## src/rtl/mux_nx1_stream_pkg.sv

```systemverilog
`default_nettype none
// ============================================================================
// Module      : mux_nx1_stream_pkg
// Description : Shared definitions for the N:1 streaming multiplexer family:
//               selection-mode encodings, default geometry, the output
//               register state type and the modulo-N pointer helper.
// Revision    : 1.0 - initial release
// ============================================================================
package mux_nx1_stream_pkg;

    // Selection mode encodings
    localparam logic MODE_DIRECT = 1'b0;
    localparam logic MODE_RR     = 1'b1;

    // Default geometry
    localparam int DEFAULT_N = 4;
    localparam int DEFAULT_W = 8;

    // Output register occupancy
    typedef enum logic {
        ST_EMPTY = 1'b0,
        ST_FULL  = 1'b1
    } out_state_t;

    // (base + off) mod n, valid for base < n and off <= n
    function automatic int rr_index(input int base, input int off, input int n);
        int s;
        s = base + off;
        if (s >= n) begin
            s = s - n;
        end
        return s;
    endfunction

endpackage : mux_nx1_stream_pkg
`default_nettype wire

```

## src/rtl/mux_nx1_stream_rr_arbiter.sv

```systemverilog
`default_nettype none
// ============================================================================
// Module      : mux_nx1_stream_rr_arbiter
// Description : Combinational round-robin arbiter. Searches the request
//               vector starting one past last_ptr, wrapping modulo N, and
//               returns the first requester. Kept free of any state so it can
//               be reused by other shared-bus blocks that own their pointer.
// Revision    : 1.0 - initial release
// ============================================================================
module mux_nx1_stream_rr_arbiter
    import mux_nx1_stream_pkg::*;
#(
    parameter int N    = DEFAULT_N,
    parameter int SELW = $clog2(N)
) (
    input  logic [N-1:0]    req,
    input  logic [SELW-1:0] last_ptr,
    output logic [SELW-1:0] grant,
    output logic            grant_vld
);

    // Walk the search order from farthest to nearest so the nearest requester
    // after last_ptr is the final (winning) assignment.
    always_comb begin
        grant     = '0;
        grant_vld = |req;
        for (int off = N; off >= 1; off--) begin
            for (int i = 0; i < N; i++) begin
                if (req[i] && (i == rr_index(int'(last_ptr), off, N))) begin
                    grant = SELW'(i);
                end
            end
        end
    end

endmodule : mux_nx1_stream_rr_arbiter
`default_nettype wire

```

## src/rtl/mux_nx1_stream.sv

```systemverilog
`default_nettype none
// ============================================================================
// Module      : mux_nx1_stream
// Description : N-channel, W-bit streaming multiplexer with one registered
//               output stage and valid/ready handshakes. Channel selection is
//               either direct (sel) or round-robin among valid channels.
// Revision    : 1.0 - initial release
// ============================================================================
module mux_nx1_stream
    import mux_nx1_stream_pkg::*;
#(
    parameter  int N    = DEFAULT_N,
    parameter  int W    = DEFAULT_W,
    localparam int SELW = $clog2(N)
) (
    input  logic            clk,
    input  logic            rst_n,
    input  logic [N*W-1:0]  in_data,
    input  logic [N-1:0]    in_valid,
    output logic [N-1:0]    in_ready,
    input  logic            mode,
    input  logic [SELW-1:0] sel,
    output logic [W-1:0]    out_data,
    output logic [SELW-1:0] out_chan,
    output logic            out_valid,
    input  logic            out_ready
);

    out_state_t      state_q,    state_d;
    logic [W-1:0]    data_q,     data_d;
    logic [SELW-1:0] chan_q,     chan_d;
    logic [SELW-1:0] last_ptr_q, last_ptr_d;

    logic            load_en;
    logic            dir_vld;
    logic [SELW-1:0] rr_grant;
    logic            rr_vld;
    logic [SELW-1:0] grant;
    logic            grant_vld;
    logic [W-1:0]    grant_data;

    // Round-robin candidate, computed every cycle regardless of mode
    mux_nx1_stream_rr_arbiter #(
        .N    (N),
        .SELW (SELW)
    ) u_rr_arbiter (
        .req       (in_valid),
        .last_ptr  (last_ptr_q),
        .grant     (rr_grant),
        .grant_vld (rr_vld)
    );

    // Direct-select validity; an out-of-range sel matches no channel
    always_comb begin
        dir_vld = 1'b0;
        for (int i = 0; i < N; i++) begin
            if (sel == SELW'(i)) begin
                dir_vld = in_valid[i];
            end
        end
    end

    // Mode steering, the load condition and the one-hot ready vector
    always_comb begin
        load_en   = (state_q == ST_EMPTY) || out_ready;
        grant     = (mode == MODE_RR) ? rr_grant : sel;
        grant_vld = (mode == MODE_RR) ? rr_vld   : dir_vld;
        in_ready  = '0;
        for (int i = 0; i < N; i++) begin
            // Gated by rst_n so no producer sees a handshake while in reset
            in_ready[i] = rst_n && load_en && grant_vld && (grant == SELW'(i));
        end
    end

    // Data of the granted channel
    always_comb begin
        grant_data = '0;
        for (int i = 0; i < N; i++) begin
            if (grant == SELW'(i)) begin
                grant_data = in_data[i*W +: W];
            end
        end
    end

    // Next state: load on a grant, go empty when draining with nothing granted
    always_comb begin
        state_d    = state_q;
        data_d     = data_q;
        chan_d     = chan_q;
        last_ptr_d = last_ptr_q;
        if (load_en) begin
            if (grant_vld) begin
                state_d    = ST_FULL;
                data_d     = grant_data;
                chan_d     = grant;
                last_ptr_d = grant;
            end else begin
                state_d    = ST_EMPTY;
            end
        end
    end

    // Output register and round-robin pointer; pointer resets to N-1 so the
    // first round-robin search begins at channel 0
    always_ff @(posedge clk or negedge rst_n) begin
        if (!rst_n) begin
            state_q    <= ST_EMPTY;
            data_q     <= '0;
            chan_q     <= '0;
            last_ptr_q <= SELW'(N - 1);
        end else begin
            state_q    <= state_d;
            data_q     <= data_d;
            chan_q     <= chan_d;
            last_ptr_q <= last_ptr_d;
        end
    end

    assign out_valid = (state_q == ST_FULL);
    assign out_data  = data_q;
    assign out_chan  = chan_q;

endmodule : mux_nx1_stream
`default_nettype wire

```

## config.mk

```make
export PLATFORM = ihp-sg13g2
export DESIGN_NAME = mux_nx1_stream
export DESIGN_NICKNAME = d
export VERILOG_FILES = /design/src/rtl/mux_nx1_stream_pkg.sv /design/src/rtl/mux_nx1_stream_rr_arbiter.sv /design/src/rtl/mux_nx1_stream.sv
export SDC_FILE = /design/constraint.sdc
export NUM_CORES = 1
export LEC_CHECK = 0
export BUFFER_PORTS_ARGS = -buffer_cell sg13g2_buf_2
export CAP_MARGIN = 20
export CORE_AREA = 18 18 86 89
export DETAILED_ROUTE_END_ITERATION = 10
export DIE_AREA = 0 0 104 107
export HOLD_SLACK_MARGIN = 0.02
export PLACE_DENSITY_LB_ADDON = 0.12
export SLEW_MARGIN = 25
export SYNTH_ARGS = -nofsm -noshare
export SYNTH_HDL_FRONTEND = slang
export SYNTH_SLANG_ARGS = --single-unit
```

## constraint.sdc

```tcl
create_clock -name clk -period 1.4 [get_ports clk]
set_input_delay 0.21 -clock clk [delete_from_list [all_inputs] [get_ports clk]]
set_output_delay 0.21 -clock clk [all_outputs]
set_load 0.02 [all_outputs]
```

==> results of run 1 <==
-- stage by stage --
stage	std cells	setup slack (ns)	area (sq um)	util (%)	power (mW)
floorplan	121	0.0932	1780	-	0.934
global placement	186	0.00952	2320	50.3	1.09
detailed placement	186	-0.00639	2320	50.3	1.09
CTS	193	0.00232	2400	52.1	1.24
global route	196	-0.0931	2450	53.1	1.33
finish	196	0.00612	2450	53.1	1.25
-- worst max-delay path, stage by stage, from the launching register on --
cell and delay [ns]:
dfrbpq_2 0.24, buf_2 0.09, nand2_1 0.05, a22oi_1 0.10, nand3_1 0.12, buf_4 0.11
nand2_2 0.03, and4_1 0.18, buf_8 0.09
-- Yosys cell counts --
cell type  number  area share (%)
or3_2           1            0.81
a21oi_1        14             7.1
nor2_1         11             4.5
mux2_1          4             4.1
nand2b_1        1            0.51
dfrbpq_1       13              36
and2_1          4             2.0
o21ai_1        11             5.6
nand2_2         1            0.61
nor2b_1         9             4.6
nand3_1         1            0.51
or4_2           1            0.92
a21oi_2         1            0.81
or2_1           2             1.0
inv_2           2            0.81
a21o_1          1            0.71
mux2_2          2             2.2
a221oi_1        8             6.5
and3_1          5             3.6
and4_1          1            0.81
inv_1           9             2.7
mux4_1          1             2.1
inv_4           1            0.61
buf_4           6             4.9
nand2_1         6             2.4
a22oi_1         4             2.4
buf_8           1             1.3
-- power breakdown --
part           switching [mW]  internal [mW]  total [mW]
logic                   0.239          0.229       0.468
clock network          0.0883         0.0457       0.134
registers              0.0388          0.614       0.652
total                   0.366          0.888        1.25
-- cell type report --
type	count	area, sq um
sequential	13	640
clock inverter	1	5.44
multi-input combinational	89	969
fill	300	2160
clock buffer	3	27.2
timing repair buffer	78	726
inverter	12	78.0
-- what timing repair did --
action	4_1_cts	5_1_grt
endpoints found under the hold margin	0	0
setup buffers	3	3
setup endpoints to repair	3	9
hold buffers	0	0
pin swaps	1	10
resized for setup	5	4
-- registers in the layout, summed over array words and instances, names as in the netlist --
register / cells
out_data: 8
last_ptr_q: 2
out_chan: 2
out_valid: 1
-- routing by layer --
layer   global-route usage (%)  routed length [um]  up-vias
Metal5                       0                   0        -
Metal2                    16.3                2780      489
Metal1                       -                   -      590
Metal3                    8.79                1930       29
Metal4                       0                 118        0
-- cell families after synthesis --
group / after synthesis / share of synthesized area [%]
simple gates: 43 / 22.3
mux: 7 / 8.44
compound gates: 39 / 23.2
flops: 13 / 35.7
buf+inv: 19 / 10.4
-- layout by cell type, fill, tap and decap left out --
cell type  instances
inv_2              1
inv_1             10
inv_4              2
mux2_1             4
a21o_1             1
buf_1             13
o21ai_1           11
a21oi_1           14
nor2_2             1
nand2_2            1
dfrbpq_2           2
and2_1             4
nor2b_1            8
a22oi_1            4
mux4_1             1
a221oi_1           8
nand2b_1           1
buf_8              1
and3_1             5
buf_2             62
nand3_1            1
nand2_1            6
nor2_1            10
dfrbpq_1          11
nor2b_2            1
mux2_2             2
or4_2              1
and4_1             1
buf_4              5
or3_2              1
a21oi_2            1
or2_1              2
-- worst max-delay path by stage --
stage                  start           to  slack, ns  cells after the start
5_1_grt        last_ptr_q[0]  in_ready[0]      -0.09                      6
2_1_floorplan    in_valid[0]  in_ready[1]       0.09                      6
6_report       last_ptr_q[1]  in_ready[0]      0.006                      8
3_3_place_gp     in_valid[1]  out_data[5]       0.01                      9
4_1_cts        last_ptr_q[1]  in_ready[0]      0.002                      6
3_5_place_dp     in_valid[1]  out_data[2]     -0.006                      9
==> results.txt, run 1 <==
----------------------------------------------------
[Worst setup path]
  Sort of element at the start of the critical path ... register
  CP Data Required Time ... roughly 1.2 ns
  Critical path class ... reg -> out
  Crit path capture type ... output port
  Logic depth of the worst register-to-register path ... 8
  Data arrival time at the worst-slack endpoint ... around 1.2 ns
  Reg2reg start ... last_ptr_q[1]
  Maximum fanout along the worst path ... 4
  Capture instance of the worst register-to-register path ... out_data[1]
  Register-to-register setup slack ... roughly 0.040 ns

[Layout]
  Fraction of layout cells with a size suffix above 1 ... roughly two fifths
  Layout Nets ... approximately 240
  Antenna fix cells ... 0
  Synth-to-layout area growth ... 37.1%

[Floorplan]
  Effective utilization at floorplan ... 38.7%
  Area of the die ... 0.0111 sq mm
  Die Span X ... 104 um
  Number of placed I/O pins ... 57
  Tap cell count ... 0
  Chip Height ... roughly 110 um
  Number of placement rows ... 18
  Area of the core region ... between 0.004 and 0.005 sq mm

[Clock tree]
  Number of buffers between clock root and the deepest sink ... 2
  Worst-path clk slew ... ~0.090 ns
  H-tree Lvls ... 1
  CTS tree ... done
  Clock buffers created by TritonCTS ... 3
  Clock sinks ... 13
  Clock tree root driver cell ... buf_2
  Insertion delay to the later sink of the worst-skew pair ... 0.18 ns

[GRT]
  Number of antenna violations at the first check in global routing ... 0
  Overflow after GRT ... 0
  GRT Total Usage ... roughly 6%
  Wire length of the first global-routing pass ... between 7 and 8 mm
  Largest net degree at the start of global routing ... 9
  Via count of the first global-routing pass ... around 1.1k

[STA]
  Maximum frequency from static timing analysis ... 717 MHz
  Ratio of final minimum period to clock period ... 99.6%
  Count of final hold-check violations ... 0
  Max Clock Skew ... 0.00338 ns
  Worst hold slack after final layout ... 0.226 ns
  Final Critical Period ... 1.39 ns
  Count of final setup violators ... 0
  Transition time at the pin with the least slew margin ... 0.242 ns
  Total Neg Setup Slack ... 0 ns
  Unrepaired setup endpoints after global routing ... yes
  Final Max Tran Viols ... 0
  Slew margin rel. ... between 90% and 100%
  Number of max-fanout violations in the final report ... 0

[Drt]
  Vias ... between 1k and 1.5k
  First DRT Iteration DRCs ... between 40 and 50
  Average wire per standard cell ... ~25 um
  DR DRC count ... 0
  DR vias/cell ... around 5.7
  Router iterations before antenna repair ... 4
  Number of nets with antenna violations after routing ... 0
  Total length of routed wires ... 4.82 mm

[Pwr]
  Pwr per Cell Area ... around 500 mW/mm^2
  VDD IR-drop max ... between 3000 and 4000 uV
  Total leakage power ... between 100 and 150 nW

[Placed design]
  Number of buffer cells added on primary ports ... 56
  Detailed placer's ending HPWL ... about 3.9 mm
  Routability Congestion ... about 0.52

[Hold path]
  Hold WC Path Type ... in -> reg
  Origin of the worst min-delay path ... in_data[19]
  Hold worst-path end ... out_data[3]
  Min-Delay Path Depth ... 3

[Yosys]
  Avg Synthesized Cell Area ... about 15 sq um
  Syn Nets ... 163
  Post-synthesis cell type count ... 27
  Syn Inst Count ... approximately 120
  Number of warning messages in the yosys log ... 1
  Post-synthesis instance area ... between 0.0015 and 0.002 sq mm
  Seq/Total Area, Yosys ... between 30% and 40%
  Post-synthesis sequential element count ... 13

[Outcome]
  Run status ... completed

[Flow run]
  Max-cap check violation count ... 0

----------------------------------------------------
Power figures use the tool's default switching activity.
==> run 2, diff against run 1 <==
RECOVER_POWER = 50   (was unset)
clock period = 1.55 ns   (was 1.4 ns; I/O delays follow)
==> results.txt, run 2 (synthesis results as in run 1) <==
----------------------------------------------------
[Floorplan]
  Area of the die ... about 0.011 sq mm
  Chip Height ... roughly 110 um
  Area of the core region ... between 0.004 and 0.005 sq mm
  Number of placement rows ... 18
  Die Span X ... roughly 100 um
  Tap cell count ... 0
  Number of placed I/O pins ... 57
  Effective utilization at floorplan ... between 30% and 40%

[Clock tree]
  H-tree Lvls ... 1
  Clock sinks ... 13
  Number of buffers between clock root and the deepest sink ... 2
  Insertion delay to the later sink of the worst-skew pair ... roughly 0.18 ns
  CTS tree ... done
  Clock buffers created by TritonCTS ... 3
  Worst-path clk slew ... 0.08 ns
  Clock tree root driver cell ... buf_2

[Pwr]
  Share of power burned in the clock network ... approximately 10%
  Pwr per Cell Area ... roughly 460 mW/mm^2
  Sum of internal, switching and leakage power ... roughly 1.1 mW
  Share of total power consumed by net switching ... between 20% and 30%
  Total leakage power ... around 150 nW
  Combinational fraction of design power ... between 30% and 40%
  Sw power ... between 300 and 400 uW
  Seq pwr share ... 52.6%
  VDD IR-drop max ... between 6000 and 7000 uV
  Internal Dissipation ... 800 uW

[GRT]
  Number of antenna violations at the first check in global routing ... 0
  Via count of the first global-routing pass ... 1,077
  Overflow after GRT ... 0
  GRT Total Usage ... 5.69%
  Wire length of the first global-routing pass ... approximately 7.0 mm
  Largest net degree at the start of global routing ... 9

[Worst setup path]
  Peak per-stage delay on the critical path ... ~0.26 ns
  Critical path buffers and inverters ... 1
  Maximum fanout along the worst path ... 4
  Crit path capture type ... output port
  Data arrival time at the worst-slack endpoint ... 1.24 ns
  Critical path class ... reg -> out
  Critical path origin ... last_ptr_q[1]
  CP Cell Sequence ... nor2_2 > o21ai_1 > a221oi_1 > and3_2 > nor2b_2 > buf_8
  CP Data Required Time ... 1.32 ns
  Reg2reg start ... last_ptr_q[1]
  CP max-delay cell ... a221oi_1
  Sort of element at the start of the critical path ... register
  Gate family responsible for the most delay along the worst path ... simple AND/OR/NAND/NOR gates

[Layout]
  Non-Filler Instances ... ~200
  Layout Nets ... 242
  Footprint of the multi-input gates ... a little under 0.001 sq mm
  FF+latch area ... between 600 and 700 sq um
  Final core utilization ... a little over half
  Layout filler cell count ... between 200 and 300
  Max reg flops ... 8
  Fraction of layout cells with a size suffix above 1 ... between 30% and 40%
  Commonest cells after routing, fill and taps aside ... 54 x buf_2, 27 x buf_1, 14 x a21oi_1
  Antenna fix cells ... 0
  Synth-to-layout area growth ... 37.0%
  Most common cell after layout, fill and taps aside ... buf_2

[STA]
  Final Max Tran Viols ... 0
  Unrepaired setup endpoints after global routing ... yes
  Count of final hold-check violations ... 0
  Final Critical Period ... ~1.5 ns
  Number of max-fanout violations in the final report ... 0
  Total Neg Setup Slack ... 0 ns
  Count of final setup violators ... 0
  Post-layout worst setup margin ... approximately 0.077 ns
  Ratio of final minimum period to clock period ... about 95%
  Maximum frequency from static timing analysis ... 679 MHz
  Slew margin rel. ... 89.6%
  Max Clock Skew ... 0.00879 ns
  Transition time at the pin with the least slew margin ... around 0.26 ns

[Drt]
  Number of nets with antenna violations after routing ... 0
  First DRT Iteration DRCs ... between 40 and 50
  Vias ... between 1k and 1.5k
  Average wire per standard cell ... around 23 um
  DR vias/cell ... 5.33
  DR DRC count ... 0
  Total length of routed wires ... 4.67 mm
  Router iterations before antenna repair ... 4

[Placed design]
  Cells after DPL ... roughly 180
  DP Worst Slack ... between 0.04 and 0.05 ns
  Routability Congestion ... a little over 0.5
  Detailed placer's ending HPWL ... between 3 and 4 mm
  Number of buffer cells added on primary ports ... 56

[Hold path]
  Origin of the worst min-delay path ... in_data[20]
  Hold WC Path Type ... in -> reg

[Outcome]
  Run status ... completed

[Flow run]
  Max-cap check violation count ... 0

----------------------------------------------------
[run 2: repair_timing]
item	CTS	global route
gates resized for setup	2	9
cloned	0	0
hold buffers	0	0
setup buffers	1	13
pin swaps	2	6
endpoints found under the setup margin	2	3
[run 2: final cells by class]
type | instances | share of cell area [%]
inverter | 12 | 3.19
clock buffer | 3 | 1.11
clock inverter | 1 | 0.223
timing repair buffer | 81 | 29.5
multi-input combinational | 89 | 39.8
sequential | 13 | 26.2
[run 2: tightest hold or removal path: cells and delay by family]
kind / cells / cell delay, ns
compound gates: 2 / 0.12
buf+inv: 1 / 0.06
[run 2: worst paths after layout]
check	end	depth (start not counted)	slack, ns
hold / removal	out_data[4]	3	0.26
min in group asynchronous	out_data[2]	1	0.29
hold reg to reg	out_chan[0]	2	0.30
setup reg to reg	out_data[1]	9	0.09
max in group asynchronous	out_valid	2	0.96
setup / recovery	in_ready[1]	6	0.08
[run 2: power by group through the flow]
stage	registers, mW	logic (mW)	clock network, mW
global placement	0.595	0.378	0
floorplan	0.631	0.213	0
global route	0.597	0.465	0.131
finish	0.591	0.421	0.112
CTS	0.588	0.388	0.117
detailed placement	0.596	0.383	0
[run 2: metal layers]
| layer | vias up | wire length [um] | global-route usage, % | part of all wire, % |
|---|---|---|---|---|
| Metal3 | 16 | 1840 | 8.66 | 39 |
| Metal5 | - | 0 | 0 | 0 |
| Metal2 | 452 | 2740 | 15.1 | 59 |
| Metal1 | 593 | - | - | - |
| Metal4 | 0 | 85 | 0 | 1.8 |
[run 2: through the flow]
stage	cell area [sq um]	hold slack, ns
finish	2440	0.255
global route	2440	0.243
CTS	2310	0.250
detailed placement	2270	0.287
global placement	2270	0.272
floorplan	1780	0.323
==> run 3, diff against run 2 <==
SETUP_SLACK_MARGIN = 0.2   (was unset)
==> results.txt, run 3 (synthesis results as in run 1) <==
----------------------------------------------------
[Outcome]
  Run status ... completed

[Placed design]
  DP Worst Slack ... between 0.006 and 0.007 ns
  Cells after DPL ... between 150 and 200
  Detailed placer's ending HPWL ... between 3 and 4 mm
  Cell area after placement ... between 0.002 and 0.0025 sq mm
  Routability Congestion ... about 0.55
  Number of buffer cells added on primary ports ... 56

[STA]
  Ratio of final minimum period to clock period ... 96.3%
  Count of final hold-check violations ... 0
  Post-layout worst setup margin ... about 0.057 ns
  Worst hold slack after final layout ... 0.255 ns
  Final Max Tran Viols ... 0
  Maximum frequency from static timing analysis ... 670 MHz
  Transition time at the pin with the least slew margin ... approximately 0.22 ns
  Number of max-fanout violations in the final report ... 0
  Unrepaired setup endpoints after global routing ... yes
  Max Clock Skew ... 0.00634 ns
  Count of final setup violators ... 0
  Total Neg Setup Slack ... 0 ns
  Final Critical Period ... between 1 and 1.5 ns
  Slew margin rel. ... between 90 and 100%

[Worst setup path]
  CP Data Required Time ... around 1.3 ns
  Data arrival time at the worst-slack endpoint ... between 1 and 1.5 ns
  Crit path capture type ... output port
  Maximum fanout along the worst path ... 6
  Sort of element at the start of the critical path ... primary input
  Critical path class ... in -> out

[Clock tree]
  Hold-fix buffer count after cts ... 0
  Clock tree root driver cell ... buf_2
  H-tree Lvls ... 1
  Number of buffers between clock root and the deepest sink ... 2
  CTS tree ... done
  Insertion delay to the later sink of the worst-skew pair ... between 0.15 and 0.2 ns
  Clock sinks ... 13
  Worst-path clk slew ... 0.08 ns
  Clock buffers created by TritonCTS ... 3

[Drt]
  Average wire per standard cell ... 25.0 um
  Vias ... between 1k and 1.5k
  DR vias/cell ... approximately 5.6
  Router iterations before antenna repair ... 4
  DR DRC count ... 0
  Metal2 wire length ... ~3 mm
  Number of nets with antenna violations after routing ... 0
  First DRT Iteration DRCs ... 71
  WL Metal4 ... ~140 um
  Metal3 layer wire length in the routed design ... between 1.5 and 2 mm
  Total length of routed wires ... approximately 5.0 mm

[Pwr]
  VDD IR-drop max ... between 4000 and 5000 uV
  Sw power ... roughly 340 uW
  Internal Dissipation ... between 800 and 900 uW
  Share of power burned in the clock network ... about a tenth
  Sum of internal, switching and leakage power ... between 1 and 1.5 mW
  Seq pwr share ... just over 50%
  Share of total power consumed by net switching ... approximately 29%
  Pwr per Cell Area ... approximately 460 mW/mm^2
  Combinational fraction of design power ... 39.5%
  Total leakage power ... around 140 nW

[Layout]
  Max reg flops ... 8
  Non-Filler Instances ... ~200
  Antenna fix cells ... 0
  Layout Nets ... between 200 and 250
  Most common cell after layout, fill and taps aside ... buf_2
  Fraction of layout cells with a size suffix above 1 ... 39.1%
  Commonest cells after routing, fill and taps aside ... 56 x buf_2, 25 x buf_1, 14 x a21oi_1
  Final core utilization ... between 50 and 60%
  Layout filler cell count ... approximately 280
  Final cell area excluding filler cells ... about 0.0025 sq mm
  Synth-to-layout area growth ... 41.0%

[Floorplan]
  Area of the die ... around 0.011 sq mm
  Chip Height ... around 110 um
  Effective utilization at floorplan ... approximately two fifths
  Die Span X ... between 100 and 150 um
  Area of the core region ... approximately 0.0046 sq mm
  Number of placed I/O pins ... 57
  Tap cell count ... 0
  Number of placement rows ... 18

[Hold path]
  Hold WC Path Type ... in -> reg

[GRT]
  Number of antenna violations at the first check in global routing ... 0
  Via count of the first global-routing pass ... roughly 1.1k
  GRT Total Usage ... 6.19%
  Wire length of the first global-routing pass ... roughly 7.4 mm
  Overflow after GRT ... 0
  Largest net degree at the start of global routing ... 9

[Flow run]
  Max-cap check violation count ... 0

----------------------------------------------------
==> run 3: changes by cell type in the layout (fill, tap and decap cells not counted), sizes merged <==
cell	before	now
buf	84	87
==> run 3: worst paths after layout <==
check	from	endpoint	slack (ns)	cells past startpoint
setup / recovery	in_valid[0]	in_ready[2]	0.06	9
hold / removal	in_data[19]	out_data[3]	0.26	3
setup reg to reg	last_ptr_q[1]	out_data[6]	0.14	9
hold reg to reg	out_chan[0]	out_chan[0]	0.30	2
max in group asynchronous	rst_n	out_valid	0.96	2
min in group asynchronous	rst_n	out_data[2]	0.29	1
==> run 3: layout make-up <==
type | count | area (sq um) | area share [%]
Multi-Input combinational cell | 89 | 978 | 38.9
Clock buffer | 3 | 27.2 | 1.08
Timing Repair Buffer | 84 | 786 | 31.2
Inverter | 12 | 78.0 | 3.10
Clock inverter | 1 | 5.44 | 0.216
Sequential cell | 13 | 640 | 25.5
==> run 3: repair_timing <==
item	4_1_cts	5_1_grt
gates resized for setup	13	4
pin swaps	9	12
setup buffers	10	8
endpoints found under the setup margin	9	11
==> run 3: power groups by stage <==
stage	logic (mW)	registers, mW	clock network, mW
3_5_place_dp	0.385	0.598	0
5_1_grt	0.502	0.599	0.130
3_3_place_gp	0.377	0.596	0
4_1_cts	0.435	0.595	0.115
6_report	0.459	0.593	0.110
2_1_floorplan	0.215	0.631	0
==> run 3: layer usage <==
layer | share of wire, % | vias to the layer above | track usage, %
Metal2 | 60 | 506 | 17.6
Metal4 | 2.7 | 2 | 0
Metal5 | 0.12 | - | 0
Metal1 | - | 600 | -
Metal3 | 37 | 33 | 8.56
==> run 3: critical path: stages <==
cell	delay [ns]
buf_2	0.08
or2_1	0.11
a221oi_1	0.19
a221oi_1	0.13
buf_2	0.12
buf_2	0.08
a21oi_2	0.07
nor2b_2	0.14
buf_8	0.09
